`config.mk`:
```
export PLATFORM = asap7
export DESIGN_NAME = data_pack_switch
export DESIGN_NICKNAME = d
export VERILOG_FILES = /design/src/rtl/data_pack_pkg.sv /design/src/rtl/pack_skid_fifo.sv /design/src/rtl/data_pack_switch.sv
export SDC_FILE = /design/constraint.sdc
export NUM_CORES = 1
export LEC_CHECK = 0
export ABC_AREA = 0
export BUFFER_PORTS_ARGS = -buffer_cell BUFx2_ASAP7_75t_R
export CAP_MARGIN = 40
export CORE_MARGIN = 1.2
export CORE_UTILIZATION = 45
export CORNER = WC
export DETAILED_ROUTE_END_ITERATION = 12
export GPL_TIMING_DRIVEN = 0
export HOLD_SLACK_MARGIN = 3.0
export PLACE_DENSITY = 0.66
export SYNTH_ARGS = -nofsm -noshare
export SYNTH_HDL_FRONTEND = slang
export SYNTH_SLANG_ARGS = --single-unit
```
`constraint.sdc`:
```
# times in ps, capacitances in fF
create_clock -name Clk -period 940 [get_ports Clk]
set_input_delay 0 -clock Clk [delete_from_list [all_inputs] [get_ports Clk]]
set_output_delay 0 -clock Clk [all_outputs]
set_load 0.5 [all_outputs]
```
`src/rtl/data_pack_pkg.sv`:
```
// Shared constants and helpers for the data packing switch: default marker
// and pad words, the entry-width computation and the partial-pack padder.
package data_pack_pkg;

    // Upper bounds for the generic padding helper. Any configuration must
    // satisfy WORD_W <= PACK_MAX_WORD_W and LANES <= PACK_MAX_LANES.
    localparam int PACK_MAX_WORD_W = 32;
    localparam int PACK_MAX_LANES  = 8;
    localparam int PACK_MAX_W      = PACK_MAX_WORD_W * PACK_MAX_LANES;

    localparam int          DEF_WORD_W = 12;
    localparam int          DEF_LANES  = 3;
    localparam logic [11:0] DEF_MARKER = 12'hEC5;
    localparam logic [11:0] DEF_FILL   = 12'hFFF;

    // Width of one FIFO entry: LANES words side by side, lane 0 in the LSBs.
    function automatic int out_width(input int word_w, input int lanes);
        return word_w * lanes;
    endfunction

    // Returns acc with every lane whose index is >= idx replaced by fill.
    // The loop bounds are constants, so this unrolls into a per-bit mux.
    function automatic logic [PACK_MAX_W-1:0] pad_pack(
        input logic [PACK_MAX_W-1:0]      acc,
        input int                         idx,
        input int                         word_w,
        input int                         lanes,
        input logic [PACK_MAX_WORD_W-1:0] fill
    );
        logic [PACK_MAX_W-1:0] r;
        r = acc;
        for (int l = 0; l < PACK_MAX_LANES; l++) begin
            for (int j = 0; j < PACK_MAX_WORD_W; j++) begin
                if (l < lanes && j < word_w && l >= idx) begin
                    r[l * word_w + j] = fill[j];
                end
            end
        end
        return r;
    endfunction

endpackage

```
`src/rtl/pack_skid_fifo.sv`:
```
// Small register-array skid buffer: up to two pushes and one pop per cycle,
// with head, empty flag and free-slot count all derived from registers.
module pack_skid_fifo #(
    parameter int WIDTH = 36,
    parameter int DEPTH = 4
) (
    input  logic                       clk,
    input  logic                       rst_n,
    input  logic [1:0]                 push_cnt,
    input  logic [WIDTH-1:0]           push0,
    input  logic [WIDTH-1:0]           push1,
    input  logic                       pop,
    output logic [WIDTH-1:0]           head,
    output logic                       empty,
    output logic [$clog2(DEPTH):0]     free
);
    localparam int AW = $clog2(DEPTH);

    logic [WIDTH-1:0] mem [DEPTH];
    logic [AW-1:0]    wr_ptr_reg;
    logic [AW-1:0]    rd_ptr_reg;
    logic [AW:0]      count_reg;

    assign head  = mem[rd_ptr_reg];
    assign empty = (count_reg == '0);
    assign free  = (AW+1)'(DEPTH) - count_reg;

    // Storage writes; push0 always lands before push1 so entry order holds.
    always_ff @(posedge clk) begin
        if (push_cnt != 2'd0) begin
            mem[wr_ptr_reg] <= push0;
        end
        if (push_cnt == 2'd2) begin
            mem[wr_ptr_reg + AW'(1)] <= push1;
        end
    end

    // Pointer and occupancy bookkeeping; DEPTH is a power of two so pointers wrap.
    always_ff @(posedge clk or negedge rst_n) begin
        if (!rst_n) begin
            wr_ptr_reg <= '0;
            rd_ptr_reg <= '0;
            count_reg  <= '0;
        end else begin
            wr_ptr_reg <= wr_ptr_reg + AW'(push_cnt);
            if (pop) begin
                rd_ptr_reg <= rd_ptr_reg + AW'(1);
            end
            count_reg <= count_reg + (AW+1)'(push_cnt) - (AW+1)'(pop);
        end
    end

endmodule

```
`src/rtl/data_pack_switch.sv`:
```
// Packs LANES data words per FIFO entry, emits headers as {header, MARKER},
// pads partial packs with FILL on header or flush, and drives the FIFO write
// port through a skid buffer that back-pressures the input.
module data_pack_switch
    import data_pack_pkg::*;
#(
    parameter int                WORD_W    = DEF_WORD_W,
    parameter int                LANES     = DEF_LANES,
    parameter logic [WORD_W-1:0] MARKER    = WORD_W'(DEF_MARKER),
    parameter logic [WORD_W-1:0] FILL      = WORD_W'(DEF_FILL),
    parameter int                OUT_DEPTH = 4
) (
    input  logic                          Clk,
    input  logic                          Reset,
    input  logic                          In_Valid,
    input  logic                          In_Is_Header,
    input  logic [(LANES-1)*WORD_W-1:0]   In_Data,
    output logic                          In_Ready,
    input  logic                          Flush,
    input  logic                          Full,
    output logic [LANES*WORD_W-1:0]       FifoIn,
    output logic                          winc_out,
    output logic [15:0]                   Entry_Count
);
    localparam int OUT_W = out_width(WORD_W, LANES);
    localparam int IDX_W = $clog2(LANES);
    localparam int CNT_W = $clog2(OUT_DEPTH) + 1;

    logic [OUT_W-1:0]  acc_reg, acc_next, acc_mid, pad_mid;
    logic [IDX_W-1:0]  idx_reg, idx_next, idx_mid;
    logic              pend_reg, pend_next;
    logic              alive_reg;
    logic              complete, accept, ready_ok, flush_req;
    logic [1:0]        push_cnt;
    logic [OUT_W-1:0]  push0, push1, hdr_entry, head;
    logic              empty, pop;
    logic [CNT_W-1:0]  free;
    logic [WORD_W-1:0] word;

    // Readiness comes only from registers: room for a worst-case double push,
    // out of reset, and no deferred flush waiting for space.
    assign ready_ok  = (free >= CNT_W'(2));
    assign In_Ready  = alive_reg && ready_ok && !pend_reg;
    assign accept    = In_Valid && In_Ready;
    assign word      = In_Data[WORD_W-1:0];
    assign hdr_entry = {In_Data, MARKER};
    assign flush_req = Flush || pend_reg;
    assign pop       = !Full && !empty;

    // Accumulator as it stands after any data word accepted this cycle.
    always_comb begin
        acc_mid  = acc_reg;
        idx_mid  = idx_reg;
        complete = 1'b0;
        if (accept && !In_Is_Header) begin
            acc_mid[idx_reg*WORD_W +: WORD_W] = word;
            if (idx_reg == IDX_W'(LANES-1)) begin
                complete = 1'b1;
            end else begin
                idx_mid = idx_reg + IDX_W'(1);
            end
        end
    end

    // Push selection: full pack, padded partial then header, or padded flush.
    // A flush that arrives without room is deferred until two slots are free.
    always_comb begin
        pad_mid   = OUT_W'(pad_pack(PACK_MAX_W'(acc_mid), int'(idx_mid), WORD_W, LANES,
                                    PACK_MAX_WORD_W'(FILL)));
        push_cnt  = 2'd0;
        push0     = '0;
        push1     = '0;
        acc_next  = acc_mid;
        idx_next  = idx_mid;
        pend_next = pend_reg;
        if (accept && In_Is_Header) begin
            if (idx_reg != '0) begin
                push_cnt = 2'd2;
                push0    = pad_mid;
                push1    = hdr_entry;
            end else begin
                push_cnt = 2'd1;
                push0    = hdr_entry;
            end
            acc_next  = '0;
            idx_next  = '0;
            pend_next = 1'b0;
        end else if (complete) begin
            push_cnt  = 2'd1;
            push0     = acc_mid;
            acc_next  = '0;
            idx_next  = '0;
            pend_next = 1'b0;
        end else if (flush_req) begin
            if (ready_ok) begin
                if (idx_mid != '0) begin
                    push_cnt = 2'd1;
                    push0    = pad_mid;
                end
                acc_next  = '0;
                idx_next  = '0;
                pend_next = 1'b0;
            end else begin
                pend_next = 1'b1;
            end
        end
    end

    // Packing state registers.
    always_ff @(posedge Clk or negedge Reset) begin
        if (!Reset) begin
            acc_reg   <= '0;
            idx_reg   <= '0;
            pend_reg  <= 1'b0;
            alive_reg <= 1'b0;
        end else begin
            acc_reg   <= acc_next;
            idx_reg   <= idx_next;
            pend_reg  <= pend_next;
            alive_reg <= 1'b1;
        end
    end

    pack_skid_fifo #(
        .WIDTH (OUT_W),
        .DEPTH (OUT_DEPTH)
    ) u_skid (
        .clk      (Clk),
        .rst_n    (Reset),
        .push_cnt (push_cnt),
        .push0    (push0),
        .push1    (push1),
        .pop      (pop),
        .head     (head),
        .empty    (empty),
        .free     (free)
    );

    // Registered FIFO write port; everything freezes while downstream is full.
    always_ff @(posedge Clk or negedge Reset) begin
        if (!Reset) begin
            FifoIn      <= '0;
            winc_out    <= 1'b0;
            Entry_Count <= '0;
        end else if (!Full) begin
            winc_out <= !empty;
            if (!empty) begin
                FifoIn <= head;
                if (Entry_Count != 16'hFFFF) begin
                    Entry_Count <= Entry_Count + 16'd1;
                end
            end
        end
    end

    no_overflow: assert property (@(posedge Clk) disable iff (!Reset)
                                  (push_cnt != 2'd0) |-> ready_ok);

endmodule
```
==> results of run 1 <==
==> metrics by stage <==
step / setup slack (ps) / total power, uW / instances / instance area, sq um
2_1_floorplan: 303.7 / 915.3 / 1418 / 188.1
3_3_place_gp: 242.6 / 1018 / 1648 / 198.4
3_5_place_dp: 235.3 / 1024 / 1650 / 199.2
4_1_cts: 233.4 / 1247 / 1865 / 218.7
5_1_grt: 212.1 / 1289 / 1869 / 219.0
6_report: 230.6 / 1250 / 1869 / 219.0
==> per-layer routing <==
layer	part of all wire (%)	wire [microns]
M5	2.5	124
M4	13	675
M6	0.099	5
M2	36	1814
M3	48	2405
M7	0	0
==> synth_stat cells (2+ instances only) <==
cell type      n  area (sq um)
INVx1        183         8.004
DFFHQNx1     144         41.99
NAND2x1      138         12.07
DFFASRHQNx1  100         37.91
BUFx2         98         7.144
OA21x2        84         8.573
AND3x1        75         6.561
AO221x1       72         10.50
AND2x2        53         4.636
AO21x1        43         3.762
AO222x2       40         6.998
OA211x2       37         4.316
OR3x1         36         3.149
AND4x1        22         2.245
OR4x1         19         1.939
XNOR2x2       19         3.047
OAI21x1       17         1.983
NOR2x1        16         1.400
AOI21x1       15         1.750
BUFx3         15         1.312
AOI22x1       13         1.895
OA31x2        12         2.624
AOI211x1      11         1.925
OAI22x1        9         1.312
AO32x1         7        0.8165
OA22x2         7         1.021
BUFx6f         5        0.7290
OR2x2          5        0.4374
OR5x1          5        0.5832
AND5x2         3        0.8748
NAND3x1        3        0.4811
NOR3x1         3        0.4811
AND2x4         2        0.2916
BUFx4f         2        0.2333
==> cell families (layout without fill, tap and decap cells) <==
group,after synthesis,in the layout,synth area share [%]
xor gates and xnor gates,19,19,1.658
and+or+nand+nor,382,382,19.27
other,1,101,0.02381
buffers and inverters,303,606,9.483
DFF,244,244,43.49
AOI/OAI and AO/OA,368,368,25.96
adders and majority gates,1,1,0.1111
==> cell type report <==
cell class	instances	area share, %
Multi-Input combinational cell	770	39.44
Sequential cell	244	36.48
Timing Repair Buffer	245	8.455
Buffer	120	4.301
Inverter	183	3.655
Clock buffer	54	3.528
Tie cell	101	2.017
Tap cell	148	1.971
Clock inverter	4	0.1531
==> power groups by stage <==
stage / sequential [uW] / clock (uW) / combinational, uW
after global routing: 465 / 218 / 606
after CTS: 459 / 210 / 578
after global placement: 466 / 0 / 553
after floorplan: 460 / 0 / 455
final: 459 / 209 / 581
after detailed placement: 466 / 0 / 558
==> worst max-delay path by stage <==
stage                              startpoint                  end  slack, ps  cells past startpoint
after global routing      u_skid.count_reg[1]  u_skid.count_reg[2]        212                     10
after detailed placement  u_skid.count_reg[1]  u_skid.count_reg[2]        235                     10
after CTS                 u_skid.count_reg[1]  u_skid.count_reg[2]        233                     10
final                     u_skid.count_reg[1]  u_skid.count_reg[2]        231                     10
after floorplan           u_skid.count_reg[1]  u_skid.count_reg[2]        304                     10
after global placement    u_skid.count_reg[1]  u_skid.count_reg[2]        243                     10
==> tightest hold or removal path: stages <==
cell and delay [ps]:
BUFx2 23, BUFx2 26, BUFx2 26, BUFx2 28
BUFx2 40, AO221x1 42
==> run_results.csv, run 1 <==
group,metric,value,unit
run_status,status,"completed",
synth,yosys_warnings,1,
pwr,p_comb_share,46.5,%
sta,rsz0062_at_grt,"false",
final_layout,final_layout_size_suffix_gt1_share,39.92,%
global_routing,grt_use_m2,27.89,%
sta,finClkSkew,13.45,ps
global_routing,m3_usage,23.61,%
setup_path,critPathSlowestCell,"DFFASRHQNx1",
setup_path,cp_cell_sequence,"AND2x2 > OAI21x1 > BUFx6f > BUFx2 > NAND2x1 > BUFx2 > OR5x1 > FAx1 > XNOR2x2 > XNOR2x2",
floorplanning,initial_core_util,45.66,%
placed_design,place_hpwl,3497,microns
sta,setup_violations,0,
clocking,h-tree-depth,1,
final_layout,fill_cells,2149,
clocking,cts.sinks,244,
global_routing,grtUsagem4,2.902,%
clocking,numCtsBuffers,31,
pwr,p_sw_share,34.28,%
pwr,irDropWorstVdd,1.866,mV
global_routing,grt_pass1_wl,7362,microns
sta,fmax,1.410,GHz
pwr,internal-power,819.0,uW
setup_path,worstPathArrival,839,ps
synth,ys.flop_type,"DFFHQNx1",
synth,ys_seq_area_share,43.49,%
floorplanning,dieArea,511.0,sq um
floorplanning,die_h,22.61,microns
synth,ys_ff_latch,244,
run,drv_cap,0,
sta,tightest_slew,163.5,ps
detailed_routing,via_per_inst,7.850,
final_layout,largest_reg_flops,144,
global_routing,grtUsageTotal,11.54,%
pwr,p_leak,2.352,uW
worst_hold_path,hold_path.class,"primary input to flop",
pwr,power_switching,428.3,uW
global_routing,top_usage_layer,"M2",
clocking,clockBufferDepth,3,
detailed_routing,vias,14670,
sta,fin_crit_sh,75.46,%
setup_path,r2r-start,"u_skid.count_reg[1]",
global_routing,grt_pass1_vias,12780,
clocking,clk_latency,157,ps
sta,setup-tns-final,0,ps
clocking,cts_root_buffer,"BUFx4",
global_routing,grt_max_degree,44,
setup_path,critical_path_buf_inv_count,3,
clocking,postCtsHoldBufs,157,
setup_path,cp_max_fo,10,
setup_path,reg2reg_depth,10,
clocking,clk_pin_slew_worst_paths,24,ps
worst_hold_path,hold_end,"u_skid.mem[0][13]",
setup_path,cpPeakStageDelay,115,ps
clocking,cts_tree,"done",
final_layout,final_common_cell,"BUFx2",
final_layout,multi_input_area,86.37,sq um
synth,synth_cells,1318,
placed_design,gp_congestion,0.5877,
floorplanning,die_width,22.61,microns
pwr,seq_power_share,36.7,%
detailed_routing,drc,0,
final_layout,syn_to_final_growth,19.20,%
final_layout,final_cell_mix,"BUFx2, INVx1, DFFHQNx1",
clocking,cts_resized,0,
sta,hold_viol,0,
setup_path,rr_endpoint,"u_skid.count_reg[2]",
final_layout,fin_util,54.42,%
clocking,cts_setup_buffers,0,
detailed_routing,wire_per_inst,2.689,microns
final_layout,seq_area,79.90,sq um
final_layout,n_antenna_cell,0,
sta,slew_headroom,48.90,%
detailed_routing,routed_wl,5026,microns
pwr,clkPwrFrac,16.7,%
global_routing,gr-total-overflow,0,
floorplanning,io_pins,84,
detailed_routing,ant_nets,0,
setup_path,reg2reg_slack,231,ps
worst_hold_path,min_from,"In_Data[1]",
detailed_routing,drtIter0Drc,485,
setup_path,cp_top_family,"simple AND/OR/NAND/NOR gates",
placed_design,io_buffers,82,
synth,synth_area,183.7,sq um
detailed_routing,first_pass_iters,4,
sta,fin_hold_ws,10.35,ps
sta,drv_slew,0,
setup_path,worstPathRequired,1069,ps
synth,synth.distinct_cells,39,
floorplanning,core,402.4,sq um
worst_hold_path,hold-path-cell-count,6,
floorplanning,rows,74,
final_layout,fin_nets,1727,
synth,async_reset_ff_share,40.98,%
synth,syn_avg_cell_area,0.1394,sq um
setup_path,crit_type,"flop to flop",
pwr,p_per_area,5706,mW/mm^2
setup_path,critPathLaunchType,"flop",
setup_path,cp-end-kind,"flop",
sta,post-route-min-period,709.4,ps
(Power assumes the default switching activity.)
==> run 2: changes to the inputs <==
Settings changed: ABC_AREA 0 to 1, PLACE_DENSITY 0.66 to 0.68.
Clock period 940 ps to 610 ps, I/O delays scaled along.
==> run 2 against run 1 <==
Compared with the run above: clock-buffer cell count is 3 lower; global-route usage is 0.94 points lower; largest cell class unchanged; critical path depth is 4 higher; clock skew is 0.33 ps higher; combinational power is 65% higher; area after synthesis is 6.1% higher; via count is 1.4% lower; maximum frequency is 17% higher; setup slack worse by 230 ps; sequential power is 60% higher; clock power is 49% higher.
==> run_results.csv, run 2 <==
group,metric,value,unit
run_status,status,"completed",
setup_path,critPathSlowestCell,"DFFASRHQNx1",
floorplanning,initial_core_util,45.82,%
clocking,cts_root_buffer,"BUFx4",
floorplanning,core,425.5,sq um
sta,fmax,1.654,GHz
synth,synth_area,195.0,sq um
final_layout,fin_util,55.15,%
synth,ys_seq_area_share,40.98,%
sta,setup_violations,0,
final_layout,largest_reg_flops,144,
final_layout,syn_to_final_growth,20.36,%
pwr,p_leak,2.699,uW
placed_design,io_buffers,83,
run,drv_cap,0,
detailed_routing,drc,0,
clocking,cts_tree,"done",
synth,synth_cells,1478,
sta,drv_slew,0,
floorplanning,die_h,23.21,microns
clocking,cts.sinks,244,
setup_path,crit_type,"flop to flop",
global_routing,gr-total-overflow,0,
setup_path,worstPathArrival,731,ps
global_routing,grt_pass1_vias,12770,
final_layout,final_layout_size_suffix_gt1_share,27.81,%
detailed_routing,vias,14470,
synth,ys_ff_latch,244,
detailed_routing,drtIter0Drc,229,
synth,yosysMostFrequentCell,"INVx1",
synth,synth.top_cell.area_share,21.54,%
floorplanning,die_width,23.21,microns
final_layout,fin_nets,1920,
sta,rsz0062_at_grt,"true",
synth,yosys.area_share.simple,20.82,%
setup_path,critPathLaunchType,"flop",
placed_design,gp_congestion,0.5753,
clocking,clockBufferDepth,3,
sta,slew_headroom,50.45,%
setup_path,cp_cell_sequence,"AOI21x1 > INVx1 > AOI21x1 > NAND3x2 > NOR2x1 > NOR2x2 > OAI21x1 > NAND2x2 > NAND2x2 > INVx2 > NAND2x1 > FAx1 > XOR2x2 > XOR2x2",
synth,synth.largest_area_cell,"DFFHQNx1",
synth,synth_compound_area_share,28.40,%
floorplanning,dieArea,538.9,sq um
global_routing,grtUsageTotal,10.60,%
synth,ys.flop_type,"DFFHQNx1",
synth,async_reset_ff_share,40.98,%
sta,finClkSkew,13.78,ps
detailed_routing,top_layer,"M5",
synth,netlist_top_cells_count,"INVx1, OAI21x1, DFFHQNx1",
worst_hold_path,hold_path.class,"primary input to asynchronous set/reset pin",
sta,tightest_slew,158.6,ps
final_layout,final_common_cell,"BUFx2",
sta,fin_crit_sh,99.11,%
setup_path,cpPeakStageDelay,118,ps
clocking,clk_latency,153,ps
synth,synth_xor_area_share,1.481,%
detailed_routing,dr_wl_m3,2246,microns
placed_design,post-place-ws,-64.98,ps
global_routing,grt_max_degree,46,
floorplanning,rows,76,
setup_path,cp-end-kind,"flop",
clocking,h-tree-depth,1,
detailed_routing,wl_m2,1899,microns
synth,synthAdderAreaFrac,0.1047,%
clocking,clk_pin_slew_worst_paths,24,ps
synth,synth_comb_area_leader,"compound AO/OA/AOI/OAI gates",
pwr,p_per_area,8549,mW/mm^2
synth,synth.distinct_cells,33,
synth,yosys_warnings,1,
detailed_routing,wire_per_inst,2.296,microns
sta,hold_viol,0,
sta,setup_ws,5.427,ps
clocking,numCtsBuffers,30,
detailed_routing,ant_nets,0,
final_layout,final_cell_mix,"BUFx2, INVx1, OAI21x1",
setup_path,worstPathRequired,736,ps
pwr,irDropWorstVdd,2.765,mV
synth,syn_avg_cell_area,0.1319,sq um
sta,post-route-min-period,604.6,ps
final_layout,n_antenna_cell,0,
floorplanning,io_pins,84,
detailed_routing,m4WireLength,501,microns
setup_path,cp_max_fo,5,
placed_design,place_hpwl,3669,microns
synth,synthTopCellsByArea,"DFFHQNx1, DFFASRHQNx1, OAI21x1",
global_routing,grt_pass1_wl,7213,microns
detailed_routing,first_pass_iters,3,
detailed_routing,via_per_inst,7.008,
setup_path,reg2reg_depth,14,
detailed_routing,routed_wl,4741,microns
==> run 2: changes by cell type in the layout (fill, tap and decap cells not counted), sizes merged, moves of 24 or more <==
cell   change
AND2      -24
AO221     -44
AND3      +47
AO222     -40
OA211     -37
NOR2     +112
OA21      -65
OR3       -34
AO21      +60
OAI21    +152
AOI21    +126
==> run 2: critical path, delay by kind of cell, from the launching register on <==
| kind | cells | cell delay, ps |
|---|---|---|
| flip-flops | 1 | 118 |
| buffers and inverters | 2 | 38 |
| AO/OA/AOI/OAI | 3 | 121 |
| AND/OR/NAND/NOR | 6 | 167 |
| XOR/XNOR | 2 | 99 |
| adder cells (fa/ha/maj) | 1 | 33 |
==> run 2: kinds of logic after synthesis <==
family,Yosys count
other,1
buffers and inverters,287
adder cells (fa/ha/maj),1
XOR/XNOR,18
flip-flops,244
AND/OR/NAND/NOR,440
AO/OA/AOI/OAI,487
==> run 2: timing repair <==
action                                 4_1_cts  5_1_grt
pin swaps                                    8        8
setup buffers                               23       16
setup endpoints to repair                  148      129
gates resized for setup                     27       32
hold buffers                               155        0
cloned                                       0        1
endpoints found under the hold margin      298        0
==> run 2: report_power, final <==
group	switching, uW	total [uW]	internal (uW)
combinational	557	961	402
clock	136	311	175
sequential	108	734	626
==> run 2: area by class of cell <==
class,count,area [sq um]
timing repair buffer,280,21.51
sequential,244,79.90
multi-input combinational,946,99.80
tap,152,4.432
clock buffer,51,7.407
clock inverter,5,0.3645
inverter,193,8.777
buffer,93,8.063
tie,101,4.418
fill,2216,190.8
==> run 2: metal layers <==
| metal | global-route usage [%] | vias up |
|---|---|---|
| M7 | 0 | - |
| M6 | 0 | 0 |
| M5 | 1.721 | 0 |
| M4 | 2.223 | 78 |
| M3 | 20.70 | 833 |
| M2 | 27.09 | 7959 |
| M1 | - | 5601 |
==> run 2: worst paths after layout <==
path                                      from             endpoint  slack [ps]
max                        u_skid.count_reg[0]  u_skid.count_reg[2]           5
min                                      Reset      Entry_Count[11]           4
max reg2reg                u_skid.count_reg[0]  u_skid.count_reg[2]           5
min reg2reg                  u_skid.mem[2][16]    u_skid.mem[2][16]          76
max in group asynchronous                Reset            FifoIn[5]         534
min in group Clk                  In_Is_Header          acc_reg[32]          19
==> run 2: metrics by stage <==
stage	TNS, ps	cells	power, uW	hold WS, ps	cell area [sq um]
after detailed placement	-5375	1815	1653	11.04	210.8
after CTS	0	2049	1991	8.309	232.4
after global placement	-4729	1813	1641	49.25	210.0
final	0	2065	2006	3.592	234.7
after global routing	-174.8	2065	2085	5.049	234.7
after floorplan	-12.43	1578	1476	-28.25	199.5
==> run 3: changes to the inputs <==
Settings changed: CORE_UTILIZATION 45 to 50, PLACE_DENSITY 0.68 to 0.74.
==> run 3 against run 2 <==
Compared with the run above: the run now ends with setup timing unresolved; hold slack better by 15 ps; sequential share of layout area increased by 0.083 points; via count rose by 1.3%; global-route usage rose by 0.91 points; cell area down 0.24%; core utilization rose by 6.1 points; routed wire length shrank 1.1%; maximum frequency is 2.1% lower; critical endpoint unchanged; sequential cell count is the same; combinational power grew 1%; setup slack got worse by 13 ps; clock skew fell by 1.8 ps.
==> run_results.csv, run 3 (synthesis gave the netlist of run 2 again) <==
group,metric,value,unit
setup_path,worstPathRequired,729,ps
floorplanning,initial_core_util,51.02,%
setup_path,worstPathArrival,736,ps
global_routing,grtUsageTotal,11.51,%
pwr,clkPwrFrac,14.6,%
sta,fmax,1.620,GHz
pwr,p_sw_share,40.09,%
sta,post-route-min-period,617.3,ps
floorplanning,die_h,22.15,microns
pwr,seq_power_share,36.8,%
detailed_routing,wire_per_inst,2.288,microns
clocking,clk_latency,151,ps
global_routing,grt_pass1_wl,7134,microns
setup_path,crit_type,"flop to flop",
sta,tightest_slew,139.9,ps
floorplanning,dieArea,490.4,sq um
sta,drv_slew,0,
setup_path,critPathSlowestCell,"DFFASRHQNx1",
pwr,power_switching,802.3,uW
global_routing,gr-total-overflow,0,
detailed_routing,via_per_inst,7.152,
sta,hold_viol,0,
floorplanning,rows,72,
setup_path,cpPeakStageDelay,113,ps
sta,setup_violations,1,
detailed_routing,ant_nets,0,
final_layout,fin_cells,2049,
placed_design,gp_congestion,0.5728,
final_layout,final_cell_mix,"BUFx2, INVx1, OAI21x1",
sta,rsz0062_at_grt,"true",
placed_design,io_buffers,83,
pwr,p_per_area,8549,mW/mm^2
final_layout,largest_reg_flops,144,
setup_path,reg2reg_slack,-7,ps
setup_path,critPathLaunchType,"flop",
detailed_routing,drtIter0Drc,238,
clocking,cts_tree,"done",
final_layout,syn_to_final_growth,20.07,%
clocking,numCtsBuffers,29,
pwr,irDropWorstVdd,2.596,mV
clocking,h-tree-depth,1,
setup_path,crit_top_cell,"NAND2x2",
sta,setup-tns-final,-7.340,ps
setup_path,cp-end-kind,"flop",
detailed_routing,drc,0,
placed_design,place_hpwl,3608,microns
floorplanning,die_width,22.15,microns
pwr,p_leak,2.692,uW
sta,fin_crit_sh,101.2,%
final_layout,final_layout_size_suffix_gt1_share,27.72,%
run_status,violations,"setup timing",
global_routing,grt_max_degree,49,
sta,slew_headroom,56.27,%
sta,setup_ws,-7.340,ps
floorplanning,io_pins,84,
setup_path,cp_max_fo,5,
worst_hold_path,hold_path.class,"primary input to flop",
pwr,internal-power,1196,uW
detailed_routing,routed_wl,4689,microns
clocking,clockBufferDepth,3,
placed_design,dp_cells,1807,
clocking,cts.sinks,244,
sta,finClkSkew,12.02,ps
setup_path,cp_cell_sequence,"AOI21x1 > BUFx3 > OAI21x1 > NOR2x2 > AOI21x1 > NOR2x2 > OAI21x1 > NAND2x2 > NAND2x2 > INVx2 > NAND2x2 > FAx1 > XOR2x2 > XOR2x2",
clocking,cts_root_buffer,"BUFx4",
pwr,p_comb_share,48.6,%
run,drv_cap,0,
final_layout,n_antenna_cell,0,
run_status,status,"finished, violations left",
detailed_routing,vias,14660,
detailed_routing,first_pass_iters,4,
final_layout,fill_cells,2018,
floorplanning,core,382.1,sq um
global_routing,grt_pass1_vias,12730,
clocking,clk_pin_slew_worst_paths,24,ps
final_layout,final_common_cell,"BUFx2",
final_layout,fin_nets,1915,
run 3: routing by layer:
metal / share of wire, % / up-vias / wire (microns) / GRT usage [%]
M1: - / 5588 / - / -
M2: 38 / 8049 / 1783 / 28.82
M3: 48 / 929 / 2250 / 23.16
M4: 12 / 89 / 561 / 2.261
M5: 2.0 / 0 / 93 / 1.768
M6: 0 / 0 / 0 / 0
M7: 0 / - / 0 / 0
run 3: layout make-up:
class | count | area, sq um | area share, %
Inverter | 193 | 8.748 | 3.737
Tie cell | 101 | 4.418 | 1.887
Sequential cell | 244 | 79.90 | 34.13
Multi-Input combinational cell | 946 | 100.3 | 42.86
Buffer | 94 | 8.179 | 3.494
Clock inverter | 7 | 0.3645 | 0.1557
Clock buffer | 45 | 6.765 | 2.890
Tap cell | 144 | 4.199 | 1.794
Timing Repair Buffer | 275 | 21.20 | 9.056
run 3: metrics by stage:
stage               cell area [sq um]  setup slack, ps  util (%)  hold WS (ps)  power, uW
global placement                209.7           -59.28     54.89         48.62       1636
finish                          234.1           -7.340     61.26         18.41       2001
floorplan                       199.5           -12.43         -        -28.25       1476
global route                    234.1           -15.72     61.26         10.19       2075
detailed placement              210.7           -70.58     55.13         2.654       1650
CTS                             230.6            2.935     60.36         4.098       1965
run 3: worst max-delay path, delay by kind of cell (launching register included):
| kind | cells | cell delay (ps) |
|---|---|---|
| flip-flops | 1 | 113 |
| AND/OR/NAND/NOR | 5 | 154 |
| buffers and inverters | 2 | 53 |
| AO/OA/AOI/OAI | 4 | 131 |
| XOR/XNOR | 2 | 99 |
| adder cells (fa/ha/maj) | 1 | 33 |
run 3: what timing repair did:
action	CTS	global route
resized for setup	17	47
setup buffers	20	20
hold buffers	148	2
pin swaps	11	13
setup endpoints to repair	145	111
hold endpoints to repair	300	13
run 3: power groups by stage:
| stage | Sequential (uW) | Combinational, uW | Clock [uW] |
|---|---|---|---|
| after floorplan | 734 | 742 | 0 |
| after global placement | 745 | 891 | 0 |
| after detailed placement | 748 | 902 | 0 |
| after CTS | 736 | 935 | 294 |
| after global routing | 746 | 1020 | 307 |
| final | 737 | 972 | 293 |
run 3: path summary, 6_finish.rpt:
check	depth (start not counted)	start	end
worst max register to register	14	u_skid.count_reg[0]	u_skid.count_reg[2]
min in group asynchronous	8	Reset	FifoIn[10]
max in group asynchronous	8	Reset	acc_reg[28]
worst min register to register	1	u_skid.mem[2][18]	u_skid.mem[2][18]
worst min-delay path	8	In_Data[23]	u_skid.mem[1][35]
worst max-delay path	14	u_skid.count_reg[0]	u_skid.count_reg[2]
